[src/rtl/decode_execute_register.sv]
// decode_execute_register: ID/EX pipeline register with writeback bypass at
// capture, writeback refresh while stalled, load-use bubble insertion, flush.
module decode_execute_register #(
    parameter int unsigned DATA_WIDTH    = 32,
    parameter int unsigned INDEX_WIDTH   = 5,
    parameter int unsigned CONTROL_WIDTH = 16,
    parameter int unsigned LOAD_BIT      = 0
) (
    input  logic                     clk,
    input  logic                     resetN,
    input  logic                     stall,
    input  logic                     flush,
    input  logic                     inValid,
    input  logic [DATA_WIDTH-1:0]    inPc,
    input  logic [INDEX_WIDTH-1:0]   inSource1Index,
    input  logic [INDEX_WIDTH-1:0]   inSource2Index,
    input  logic [DATA_WIDTH-1:0]    inSource1Data,
    input  logic [DATA_WIDTH-1:0]    inSource2Data,
    input  logic [DATA_WIDTH-1:0]    inImmediate,
    input  logic [INDEX_WIDTH-1:0]   inRdIndex,
    input  logic [CONTROL_WIDTH-1:0] inControl,
    input  logic                     wbShouldWrite,
    input  logic [INDEX_WIDTH-1:0]   wbWriteIndex,
    input  logic [DATA_WIDTH-1:0]    wbWriteData,
    output logic                     loadUseHazard,
    output logic                     outValid,
    output logic [DATA_WIDTH-1:0]    outPc,
    output logic [INDEX_WIDTH-1:0]   outSource1Index,
    output logic [INDEX_WIDTH-1:0]   outSource2Index,
    output logic [DATA_WIDTH-1:0]    outSource1Data,
    output logic [DATA_WIDTH-1:0]    outSource2Data,
    output logic [DATA_WIDTH-1:0]    outImmediate,
    output logic [INDEX_WIDTH-1:0]   outRdIndex,
    output logic [CONTROL_WIDTH-1:0] outControl
);

    logic                     valid_q,     valid_d;
    logic [DATA_WIDTH-1:0]    pc_q,        pc_d;
    logic [INDEX_WIDTH-1:0]   src1_idx_q,  src1_idx_d;
    logic [INDEX_WIDTH-1:0]   src2_idx_q,  src2_idx_d;
    logic [DATA_WIDTH-1:0]    src1_data_q, src1_data_d;
    logic [DATA_WIDTH-1:0]    src2_data_q, src2_data_d;
    logic [DATA_WIDTH-1:0]    imm_q,       imm_d;
    logic [INDEX_WIDTH-1:0]   rd_idx_q,    rd_idx_d;
    logic [CONTROL_WIDTH-1:0] control_q,   control_d;

    logic                     load_use_c;
    logic                     wb_nonzero_c;
    logic [DATA_WIDTH-1:0]    cap_src1_c;
    logic [DATA_WIDTH-1:0]    cap_src2_c;

    // Load in EX whose destination is read by the valid instruction in decode.
    assign load_use_c = valid_q && control_q[LOAD_BIT] && (rd_idx_q != '0) && inValid &&
                        ((rd_idx_q == inSource1Index) || (rd_idx_q == inSource2Index));

    assign wb_nonzero_c = wbShouldWrite && (wbWriteIndex != '0);

    // Capture-time source operands: x0 reads zero, same-cycle writeback wins.
    always_comb begin
        cap_src1_c = inSource1Data;
        cap_src2_c = inSource2Data;
        if (inSource1Index == '0) begin
            cap_src1_c = '0;
        end else if (wbShouldWrite && (wbWriteIndex == inSource1Index)) begin
            cap_src1_c = wbWriteData;
        end
        if (inSource2Index == '0) begin
            cap_src2_c = '0;
        end else if (wbShouldWrite && (wbWriteIndex == inSource2Index)) begin
            cap_src2_c = wbWriteData;
        end
    end

    // Next-state selection: flush > stall (with refresh) > hazard bubble > capture.
    always_comb begin
        valid_d     = valid_q;
        pc_d        = pc_q;
        src1_idx_d  = src1_idx_q;
        src2_idx_d  = src2_idx_q;
        src1_data_d = src1_data_q;
        src2_data_d = src2_data_q;
        imm_d       = imm_q;
        rd_idx_d    = rd_idx_q;
        control_d   = control_q;

        if (flush || (!stall && load_use_c)) begin
            valid_d     = 1'b0;
            pc_d        = '0;
            src1_idx_d  = '0;
            src2_idx_d  = '0;
            src1_data_d = '0;
            src2_data_d = '0;
            imm_d       = '0;
            rd_idx_d    = '0;
            control_d   = '0;
        end else if (stall) begin
            if (wb_nonzero_c && (wbWriteIndex == src1_idx_q)) begin
                src1_data_d = wbWriteData;
            end
            if (wb_nonzero_c && (wbWriteIndex == src2_idx_q)) begin
                src2_data_d = wbWriteData;
            end
        end else begin
            valid_d     = inValid;
            pc_d        = inPc;
            src1_idx_d  = inSource1Index;
            src2_idx_d  = inSource2Index;
            src1_data_d = cap_src1_c;
            src2_data_d = cap_src2_c;
            imm_d       = inImmediate;
            rd_idx_d    = inRdIndex;
            control_d   = inControl;
        end
    end

    // Stage register; reset loads a bubble.
    always_ff @(posedge clk or negedge resetN) begin
        if (!resetN) begin
            valid_q     <= 1'b0;
            pc_q        <= '0;
            src1_idx_q  <= '0;
            src2_idx_q  <= '0;
            src1_data_q <= '0;
            src2_data_q <= '0;
            imm_q       <= '0;
            rd_idx_q    <= '0;
            control_q   <= '0;
        end else begin
            valid_q     <= valid_d;
            pc_q        <= pc_d;
            src1_idx_q  <= src1_idx_d;
            src2_idx_q  <= src2_idx_d;
            src1_data_q <= src1_data_d;
            src2_data_q <= src2_data_d;
            imm_q       <= imm_d;
            rd_idx_q    <= rd_idx_d;
            control_q   <= control_d;
        end
    end

    assign loadUseHazard   = load_use_c;
    assign outValid        = valid_q;
    assign outPc           = pc_q;
    assign outSource1Index = src1_idx_q;
    assign outSource2Index = src2_idx_q;
    assign outSource1Data  = src1_data_q;
    assign outSource2Data  = src2_data_q;
    assign outImmediate    = imm_q;
    assign outRdIndex      = rd_idx_q;
    assign outControl      = control_q;

endmodule

[config.mk]
export PLATFORM = asap7
export DESIGN_NAME = decode_execute_register
export DESIGN_NICKNAME = d
export VERILOG_FILES = /design/src/rtl/decode_execute_register.sv
export SDC_FILE = /design/constraint.sdc
export NUM_CORES = 1
export LEC_CHECK = 0
export ABC_AREA = 1
export BUFFER_PORTS_ARGS = -buffer_cell BUFx4_ASAP7_75t_R
export CAP_MARGIN = 20
export CORE_MARGIN = 1
export CORE_UTILIZATION = 50
export CORNER = BC
export DETAILED_ROUTE_END_ITERATION = 12
export HOLD_SLACK_MARGIN = 2.0
export PLACE_DENSITY = 0.79
export SETUP_SLACK_MARGIN = 2.0
export SYNTH_ARGS = -nofsm -noshare
export SYNTH_HDL_FRONTEND = slang
export SYNTH_SLANG_ARGS = --single-unit
[constraint.sdc]
# times in ps, capacitances in fF
create_clock -name clk -period 400 [get_ports clk]
set_input_delay 80 -clock clk [delete_from_list [all_inputs] [get_ports clk]]
set_output_delay 80 -clock clk [all_outputs]
set_load 0.5 [all_outputs]
==> flow_metrics.env, run 1 <==
export IMPL_outcome="completed"
export IMPL_hold_class="in2async"
export IMPL_ys_warn_count=1
export IMPL_drive_gt1_frac=0.347
export IMPL_post_route_util=0.675
export IMPL_seq_power_share=0.326
export IMPL_leakage_nw=100
export IMPL_synth_fa_ha_area_frac=0
export IMPL_vias=11900
export IMPL_finalSetupViolations=0
export IMPL_cpMostUsedCell="NAND2x1"
export IMPL_max_freq_mhz=3280
export IMPL_cts_setup_buffers=0
export IMPL_synthSimpleGateAreaFrac=0.164
export IMPL_rsz0062_at_grt="false"
export IMPL_dp_slack_ps=87.8
export IMPL_antenna_cells=0
export IMPL_first_pass_iters=4
export IMPL_cts_buffers=17
export IMPL_syn_area_um2=148
export IMPL_p_int_mw=1.07
export IMPL_finalSetupTns_ps=0
export IMPL_syn_inst=1169
export IMPL_holdWs_ps=37.5
export IMPL_hpwlAfterDp_um=2880
export IMPL_min_period_ps=305
export IMPL_yosysTopAreaCell="DFFASRHQNx1"
export IMPL_viasPerCell=6.65
export IMPL_ios=363
export IMPL_fillCellCount=1512
export IMPL_postCtsHoldBufs=0
export IMPL_worstPathRequired_ps=320
export IMPL_m4_length_um=644
export IMPL_synth_seq_area_share=0.410
export IMPL_root_buffer="BUFx4"
export IMPL_crit_type="reg2out"
export IMPL_fp_dieW_um=19.2
export IMPL_finalClockSkew_ps=4.15
export IMPL_drt_iter0_markers=183
export IMPL_worst_slack_ps=95.4
export IMPL_synth_area_leaders="DFFASRHQNx1, OAI21x1, INVx1"
export IMPL_ys_types=27
export IMPL_synth_avg_cell_area_um2=0.127
export IMPL_regArea_um2=60.7
export IMPL_grt_max_degree=88
export IMPL_totalPowerFinal_mw=1.59
export IMPL_p_sw_frac=0.324
export IMPL_num_rows=63
export IMPL_gp_congestion=0.556
export IMPL_multi_input_area_um2=69.1
export IMPL_grt_pass1_wl_um=5920
export IMPL_io_buffer_count=362
export IMPL_switchingPower_uw=515
export IMPL_die_height_um=19.2
export IMPL_die_area_um2=369
export IMPL_synth_compound_area_share=0.270
export IMPL_drv_slew=0
export IMPL_cts_clk_slew_worst_paths_ps=13
export IMPL_slew_headroom=0.456
export IMPL_antenna_left=0
export IMPL_fin_crit_sh=0.762
export IMPL_core_area_um2=292
export IMPL_initial_utilization=0.507
export IMPL_wire_per_inst_um=2.14
export IMPL_tightest_slew_ps=174
export IMPL_wl_m2_um=1240
export IMPL_crit_arrival_ps=225
export IMPL_drv_cap=0
export IMPL_area_delta_synth_final_pct=33.2
export IMPL_post_route_drc_count=0
export IMPL_ir_worst_vdd_mv=3.72
export IMPL_setup_worst_path_end_class="output pin"
export IMPL_powerDensity_mw_per_mm2=8060
export IMPL_synth_top_cell_area_share=0.410
export IMPL_clock_sinks=160
export IMPL_final_nets=1851
export IMPL_clock_path_buffers=2
export IMPL_path_max_fanout=4
export IMPL_slowest_stage="DFFASRHQNx1"
export IMPL_p_comb_frac=0.312
export IMPL_grt_pass1_vias=11300
export IMPL_synth_comb_area_leader="compound AO/OA/AOI/OAI gates"
export IMPL_totalWireLength_um=3830
export IMPL_cts_tree="done"
export IMPL_clk_latency_ps=64
export IMPL_synth_xor_area_frac=0.0325
export IMPL_clockPowerShare=0.362
export IMPL_hold_viol=0
export IMPL_grt_usage=0.128
export IMPL_cts_resized=0
export IMPL_gr_total_overflow=0
export IMPL_startpoint_type="flop"
export IMPL_dr_wl_m3_um=1760
export IMPL_crit_chain="XNOR2x2, NOR2x1, NAND3x1, NAND2x1, NAND2x1, INVx1, BUFx4"
export IMPL_synth_ff_latch_count=160
export IMPL_worst_path_largest_cell_delay_ps=58
export IMPL_htree_levels=4
-- critical path: cells and delay by family (launching register included) --
family,cells,cell delay [ps]
buffers and inverters,2,26
xor gates and xnor gates,1,27
DFF,1,58
and+or+nand+nor,4,48
-- sequential cells by signal, summed over array words and instances, names as in the netlist --
| signal | cells |
|---|---|
| outSource2Index | 5 |
| outRdIndex | 5 |
| outPc | 32 |
| outValid | 1 |
| outControl | 16 |
| outSource2Data | 32 |
| outSource1Index | 5 |
| outImmediate | 32 |
| outSource1Data | 32 |
-- layout make-up --
cell class / count / area share
flip-flops and latches: 160 / 0.308
inverters: 274 / 0.0613
clock inverters: 10 / 0.00961
clock buffers: 22 / 0.0214
tie cells: 160 / 0.0355
well taps: 126 / 0.0186
multi-input cells: 659 / 0.350
repair buffers: 377 / 0.196
-- layout by cell type (no fill, tap or decap) --
master and instances:
OR3x1 1, OAI21x1 131, AO22x1 46, INVx5 4, INVx3 1, AND4x1 3
AND2x2 78, DFFASRHQNx1 160, AND3x1 45, CKINVDCx6p67 1, OR2x2 1, NOR2x1 5
XNOR2x2 24, OR4x1 1, NAND2x2 1, AOI21x1 75, BUFx2 2, NAND3x1 3
BUFx4 363, INVx4 2, BUFx6f 6, NAND2x1 134, BUFx12 3, TIEHIx1 160
AOI211x1 1, INVx2 5, AO21x1 52, BUFx10 16, AND2x4 1, XOR2x2 6
CKINVDCx5p33 3, INVx1 268, BUFx3 9, OA21x2 51
-- final timing paths --
kind / depth (start not counted) / from / slack, ps / to
worst max-delay path: 7 / outRdIndex[4]$_DFFE_PN0P_ / 95 / loadUseHazard
worst min-delay path: 1 / resetN / 37 / outSource1Data[18]$_DFFE_PN0P_
worst max register to register: 8 / outRdIndex[4]$_DFFE_PN0P_ / 122 / outSource1Index[2]$_DFFE_PN0P_
worst min register to register: 2 / outImmediate[31]$_DFFE_PN0P_ / 49 / outImmediate[31]$_DFFE_PN0P_
max in group asynchronous: 2 / resetN / 258 / outControl[2]$_DFFE_PN0P_
min in group clk: 3 / inControl[7] / 43 / outControl[7]$_DFFE_PN0P_
-- power groups by stage --
| stage | Sequential [mW] | Combinational (mW) | Clock (mW) |
|---|---|---|---|
| 2_1_floorplan | 0.524 | 0.289 | 0 |
| 3_5_place_dp | 0.527 | 0.496 | 0 |
| 6_report | 0.517 | 0.496 | 0.576 |
| 5_1_grt | 0.519 | 0.519 | 0.597 |
| 4_1_cts | 0.518 | 0.497 | 0.578 |
| 3_3_place_gp | 0.527 | 0.494 | 0 |
-- metrics by stage --
step | instance area [um^2] | std cells
2_1_floorplan | 155 | 1328
3_3_place_gp | 191 | 1756
3_5_place_dp | 191 | 1756
4_1_cts | 197 | 1788
5_1_grt | 197 | 1788
6_report | 197 | 1788
-- per-layer routing --
layer | GRT usage | vias up | share of wire
M3 | 0.244 | 961 | 0.46
M6 | 0 | 0 | 0
M5 | 0.0396 | 0 | 0.049
M1 | - | 4428 | -
M2 | 0.274 | 6298 | 0.32
M7 | 0 | - | 0
M4 | 0.0738 | 200 | 0.17
-- cell families (layout without fill, tap and decap cells) --
group | after synthesis | count (layout)
xor+xnor | 30 | 30
flops | 160 | 160
simple gates | 273 | 273
other cells | 1 | 160
buf+inv | 349 | 683
compound gates | 356 | 356
-- cells in the mapped netlist --
library cell and number:
AND2x2 78, AND2x4 1, AND3x1 45, AND4x1 3, AO21x1 52, AO22x1 46, AOI211x1 1, AOI21x1 75
BUFx2 59, BUFx3 7, BUFx6f 9, DFFASRHQNx1 160, INVx1 269, INVx2 4, INVx3 1, NAND2x1 134
NAND2x2 1, NAND3x1 3, NOR2x1 5, OA21x2 51, OAI21x1 131, OR2x2 1, OR3x1 1, OR4x1 1
TIEHIx1 1, XNOR2x2 24, XOR2x2 6
Power figures use the tool's default switching activity.
==> run 2: changes to the inputs <==
--- a/config.mk
+++ b/config.mk
@@ -5,7 +5,7 @@
 export SDC_FILE = /design/constraint.sdc
 export NUM_CORES = 1
 export LEC_CHECK = 0
-export ABC_AREA = 1
+export ABC_AREA = 0
 export BUFFER_PORTS_ARGS = -buffer_cell BUFx4_ASAP7_75t_R
 export CAP_MARGIN = 20
 export CORE_MARGIN = 1
@@ -13,7 +13,7 @@
 export CORNER = BC
 export DETAILED_ROUTE_END_ITERATION = 12
 export HOLD_SLACK_MARGIN = 2.0
-export PLACE_DENSITY = 0.79
+export PLACE_DENSITY = 0.81
 export SETUP_SLACK_MARGIN = 2.0
 export SYNTH_ARGS = -nofsm -noshare
 export SYNTH_HDL_FRONTEND = slang
==> constraint.sdc (replaced) <==
# times in ps, capacitances in fF
create_clock -name clk -period 290 [get_ports clk]
set_input_delay 58 -clock clk [delete_from_list [all_inputs] [get_ports clk]]
set_output_delay 58 -clock clk [all_outputs]
set_load 0.5 [all_outputs]
==> flow_metrics.env, run 2 <==
export IMPL_area_delta_synth_final_pct=41.7
export IMPL_rsz0062_at_grt="false"
export IMPL_vias=10900
export IMPL_grt_pass1_wl_um=5550
export IMPL_cts_resized=0
export IMPL_slowest_stage="DFFASRHQNx1"
export IMPL_syn_inst=827
export IMPL_io_buffer_count=362
export IMPL_powerDensity_mw_per_mm2=11400
export IMPL_post_route_drc_count=0
export IMPL_async_flop_share=1.00
export IMPL_tightest_slew_ps=177
export IMPL_antenna_cells=0
export IMPL_drv_cap=0
export IMPL_dr_wl_m3_um=1640
export IMPL_ir_worst_vdd_mv=5.38
export IMPL_totalWireLength_um=3640
export IMPL_drv_slew=0
export IMPL_num_rows=57
export IMPL_drt_iter0_markers=431
export IMPL_grt_usage=0.137
export IMPL_holdWs_ps=8.42
export IMPL_finalClockSkew_ps=4.32
export IMPL_cts_clk_slew_worst_paths_ps=18
export IMPL_initial_utilization=0.513
export IMPL_hpwlAfterDp_um=2660
export IMPL_synth_area_leaders="DFFASRHQNx1, AND3x1, INVx1"
export IMPL_first_pass_iters=4
export IMPL_worst_path_largest_cell_delay_ps=54
export IMPL_max_freq_mhz=3640
export IMPL_grt_pass1_vias=10000
export IMPL_synth_seq_area_share=0.490
export IMPL_hold_viol=0
export IMPL_synth_avg_cell_area_um2=0.150
export IMPL_worstPathRequired_ps=232
export IMPL_totalPowerFinal_mw=2.00
export IMPL_gp_congestion=0.575
export IMPL_setup_worst_path_end_class="output pin"
export IMPL_leakage_nw=83.1
export IMPL_fin_crit_sh=0.947
export IMPL_viasPerCell=7.60
export IMPL_final_nets=1514
export IMPL_final_area_um2=175
export IMPL_htree_levels=4
export IMPL_ys_warn_count=1
export IMPL_synth_top_cell_area_share=0.490
export IMPL_place_area_um2=168
export IMPL_syn_area_um2=124
export IMPL_ys_types=29
export IMPL_synth_ff_latch_count=160
export IMPL_drive_gt1_frac=0.369
export IMPL_synth_common_cells="INVx1, DFFASRHQNx1, AND3x1, BUFx2, AO21x1"
export IMPL_crit_chain="XNOR2x2, OR5x1, AOI21x1, BUFx4"
export IMPL_hold_class="in2reg"
export IMPL_final_cell_mix="BUFx4, INVx1, DFFASRHQNx1, TIEHIx1, AND3x1"
export IMPL_p_comb_frac=0.273
export IMPL_ios=363
export IMPL_synthFlopType="DFFASRHQNx1"
export IMPL_clockPowerShare=0.396
export IMPL_cts_buffers=17
export IMPL_synth_most_common_cell="INVx1"
export IMPL_m4_length_um=701
export IMPL_crit_type="reg2out"
export IMPL_outcome="completed"
export IMPL_final_common_cell="BUFx4"
export IMPL_seq_power_share=0.331
export IMPL_antenna_left=0
export IMPL_core_area_um2=241
export IMPL_finalSetupTns_ps=0
export IMPL_finalSetupViolations=0
export IMPL_startpoint_type="flop"
export IMPL_die_area_um2=314
export IMPL_yosysTopAreaCell="DFFASRHQNx1"
export IMPL_p_int_mw=1.31
export IMPL_grt_max_degree=124
export IMPL_switchingPower_uw=686
export IMPL_wire_per_inst_um=2.53
export IMPL_die_height_um=17.7
export IMPL_p_sw_frac=0.343
export IMPL_crit_arrival_ps=217
export IMPL_clock_path_buffers=2
export IMPL_gr_total_overflow=0
export IMPL_fp_dieW_um=17.7
export IMPL_slew_headroom=0.448
export IMPL_path_max_fanout=4
export IMPL_min_period_ps=275
export IMPL_clk_latency_ps=63
export IMPL_cts_tree="done"
export IMPL_root_buffer="BUFx4"
export IMPL_wl_m2_um=1070
export IMPL_clock_sinks=160
[run 2: through the flow]
| step | setup slack (ps) | instances | utilization |
|---|---|---|---|
| detailed placement | 30.1 | 1404 | 0.696 |
| CTS | 14.1 | 1439 | 0.727 |
| global route | 6.99 | 1439 | 0.727 |
| floorplan | 52.8 | 986 | - |
| global placement | 32.8 | 1404 | 0.696 |
| finish | 15.3 | 1439 | 0.727 |
[run 2: area by class of cell]
class / instances / area [um^2]
clock buffer: 17 / 3.37
clock inverter: 15 / 3.88
fill: 1222 / 65.8
inverter: 166 / 7.28
multi-input combinational: 419 / 49.7
sequential: 160 / 60.7
tap: 114 / 3.32
tie: 160 / 7.00
timing repair buffer: 388 / 40.0
[run 2: repair_timing]
item | 4_1_cts | 5_1_grt
hold buffers | 0 | 0
endpoints found under the setup margin | 1 | 0
setup buffers | 3 | 0
[run 2: worst max-delay path: cells and delay by family (launching register included)]
family	cells	cell delay, ps
AOI/OAI and AO/OA	1	13
xor gates and xnor gates	1	30
buffers and inverters	1	20
DFF	1	54
and+or+nand+nor	1	37
[run 2: per-layer routing]
layer / vias up / share of wire / track usage
M2: 5768 / 0.29 / 0.290
M1: 3775 / - / -
M7: - / 0.0011 / 0.00143
M6: 2 / 0.00027 / 0
M3: 1152 / 0.45 / 0.249
M4: 240 / 0.19 / 0.0930
M5: 4 / 0.062 / 0.0537
[run 2: cells by family after synthesis]
kind of cell / after synthesis / synth area share
and+or+nand+nor: 153 / 0.120
AOI/OAI and AO/OA: 237 / 0.244
xor gates and xnor gates: 29 / 0.0376
buffers and inverters: 247 / 0.107
other: 1 / 0.000354
DFF: 160 / 0.490
[run 2: final timing paths]
check,cells after the start,end,slack [ps],start
setup reg to reg,7,outSource1Data[12]$_DFFE_PN0P_,46,outRdIndex[4]$_DFFE_PN0P_
hold / removal,2,outPc[17]$_DFFE_PN0P_,8,inPc[17]
setup / recovery,4,loadUseHazard,15,outRdIndex[4]$_DFFE_PN0P_
hold reg to reg,1,outSource2Data[10]$_DFFE_PN0P_,39,outSource2Data[10]$_DFFE_PN0P_
max in group asynchronous,2,outControl[7]$_DFFE_PN0P_,188,resetN
min in group asynchronous,1,outSource2Data[27]$_DFFE_PN0P_,11,resetN
[run 2: power by group through the flow]
| stage | Sequential [mW] | Combinational (mW) | Clock, mW |
|---|---|---|---|
| CTS | 0.663 | 0.543 | 0.795 |
| detailed placement | 0.676 | 0.540 | 0 |
| global route | 0.664 | 0.566 | 0.821 |
| global placement | 0.675 | 0.536 | 0 |
| floorplan | 0.672 | 0.281 | 0 |
| finish | 0.662 | 0.545 | 0.791 |
==> run 3: changes to the inputs <==
--- a/config.mk
+++ b/config.mk
@@ -8,6 +8,7 @@
 export ABC_AREA = 0
 export BUFFER_PORTS_ARGS = -buffer_cell BUFx4_ASAP7_75t_R
 export CAP_MARGIN = 20
+export CORE_ASPECT_RATIO = 0.5
 export CORE_MARGIN = 1
 export CORE_UTILIZATION = 50
 export CORNER = BC
==> flow_metrics.env, run 3 (same netlist as run 2, synthesis figures left out) <==
export IMPL_outcome="completed"
export IMPL_multi_input_area_um2=49.7
export IMPL_core_area_um2=240
export IMPL_p_int_mw=1.57
export IMPL_final_common_cell="BUFx4"
export IMPL_finalSetupTns_ps=0
export IMPL_clock_path_buffers=2
export IMPL_leakage_nw=84.8
export IMPL_cts_setup_buffers=2
export IMPL_crit_chain="XNOR2x2, OR5x1, AOI21x1, BUFx4"
export IMPL_htree_levels=4
export IMPL_drt_iter0_markers=472
export IMPL_hold_viol=0
export IMPL_io_buffer_count=362
export IMPL_final_nets=1516
export IMPL_worst_path_largest_cell_delay_ps=58
export IMPL_grt_pass1_vias=10300
export IMPL_cts_resized=0
export IMPL_first_pass_iters=5
export IMPL_ir_worst_vdd_mv=5.58
export IMPL_antenna_cells=0
export IMPL_crit_type="reg2out"
export IMPL_drv_cap=0
export IMPL_holdWs_ps=3.94
export IMPL_cts_tree="done"
export IMPL_min_period_ps=278
export IMPL_gp_congestion=0.607
export IMPL_antenna_left=0
export IMPL_startpoint_type="flop"
export IMPL_max_freq_mhz=3600
export IMPL_gr_total_overflow=0
export IMPL_cts_clk_slew_worst_paths_ps=10
export IMPL_fin_cells=1403
export IMPL_slowest_stage="DFFASRHQNx1"
export IMPL_cts_buffers=17
export IMPL_totalWireLength_um=3650
export IMPL_fp_dieW_um=24.2
export IMPL_clock_sinks=160
export IMPL_root_buffer="BUFx8"
export IMPL_final_cell_mix="BUFx4, INVx1, DFFASRHQNx1, TIEHIx1, AND3x1"
export IMPL_finalSetupViolations=0
export IMPL_finalClockSkew_ps=4.29
export IMPL_drv_slew=0
export IMPL_postCtsHoldBufs=0
export IMPL_totalPowerFinal_mw=2.19
export IMPL_slew_headroom=0.375
export IMPL_p_sw_frac=0.284
export IMPL_place_area_um2=167
export IMPL_die_area_um2=318
export IMPL_viasPerCell=7.84
export IMPL_path_max_fanout=4
export IMPL_ios=363
export IMPL_area_delta_synth_final_pct=40.5
export IMPL_clockPowerShare=0.447
export IMPL_switchingPower_uw=622
export IMPL_drive_gt1_frac=0.368
export IMPL_crit_arrival_ps=220
export IMPL_grt_pass1_wl_um=5550
export IMPL_tightest_slew_ps=200
export IMPL_dp_cells=1373
export IMPL_initial_utilization=0.516
export IMPL_fillCellCount=1155
export IMPL_hold_class="in2async"
export IMPL_num_rows=40
export IMPL_wire_per_inst_um=2.60
export IMPL_setup_worst_path_end_class="output pin"
export IMPL_worstPathRequired_ps=232
export IMPL_seq_power_share=0.304
export IMPL_powerDensity_mw_per_mm2=12600
export IMPL_vias=11000
export IMPL_final_area_um2=174
export IMPL_rsz0062_at_grt="false"
export IMPL_die_height_um=13.1
export IMPL_grt_usage=0.137
export IMPL_grt_max_degree=109
export IMPL_post_route_drc_count=0
export IMPL_regArea_um2=60.7
export IMPL_p_comb_frac=0.249
export IMPL_fin_crit_sh=0.958
export IMPL_clk_latency_ps=58
export IMPL_hpwlAfterDp_um=2720
-- run 3: power by group through the flow --
| stage | Clock [mW] | Sequential (mW) | Combinational (mW) |
|---|---|---|---|
| 2_1_floorplan | 0 | 0.672 | 0.281 |
| 4_1_cts | 0.986 | 0.666 | 0.544 |
| 3_3_place_gp | 0 | 0.675 | 0.537 |
| 5_1_grt | 1.02 | 0.668 | 0.566 |
| 6_report | 0.980 | 0.666 | 0.546 |
| 3_5_place_dp | 0 | 0.676 | 0.541 |
-- run 3: routing by layer --
metal  routed length [um]  track usage  up-vias
M1                      -            -     3775
M7                      0            0        -
M3                   1800        0.277     1107
M4                    494       0.0565      319
M6                      0            0        0
M2                   1040        0.269     5797
M5                    310       0.0723        0
-- run 3: layout make-up --
cell class / count / area share
Inverter: 166 / 0.0419
Clock buffer: 24 / 0.0371
Tap cell: 80 / 0.0134
Sequential cell: 160 / 0.349
Tie cell: 160 / 0.0403
Timing Repair Buffer: 390 / 0.230
Clock inverter: 4 / 0.00185
Multi-Input combinational cell: 419 / 0.286
-- run 3: metrics by stage --
step / utilization / setup WS (ps)
after floorplan: - / 52.8
after CTS: 0.725 / 13.2
after global routing: 0.725 / 6.47
after global placement: 0.696 / 39.7
after detailed placement: 0.696 / 35.4
final: 0.725 / 12.0
-- run 3: final timing paths --
path / startpoint / endpoint / slack, ps / depth (start not counted)
worst max-delay path: outRdIndex[4]$_DFFE_PN0P_ / loadUseHazard / 12 / 4
worst min-delay path: resetN / outControl[4]$_DFFE_PN0P_ / 4 / 1
worst max register to register: outRdIndex[4]$_DFFE_PN0P_ / outSource1Data[3]$_DFFE_PN0P_ / 30 / 7
worst min register to register: outSource2Data[6]$_DFFE_PN0P_ / outSource2Data[6]$_DFFE_PN0P_ / 39 / 1
max in group asynchronous: resetN / outSource1Data[17]$_DFFE_PN0P_ / 162 / 2
min in group clk: inPc[11] / outPc[11]$_DFFE_PN0P_ / 16 / 2
-- run 3: critical path: cells and delay by family (launching register included) --
family,cells,cell delay (ps)
xor gates and xnor gates,1,31
AOI/OAI and AO/OA,1,13
DFF,1,58
and+or+nand+nor,1,38
buffers and inverters,1,19
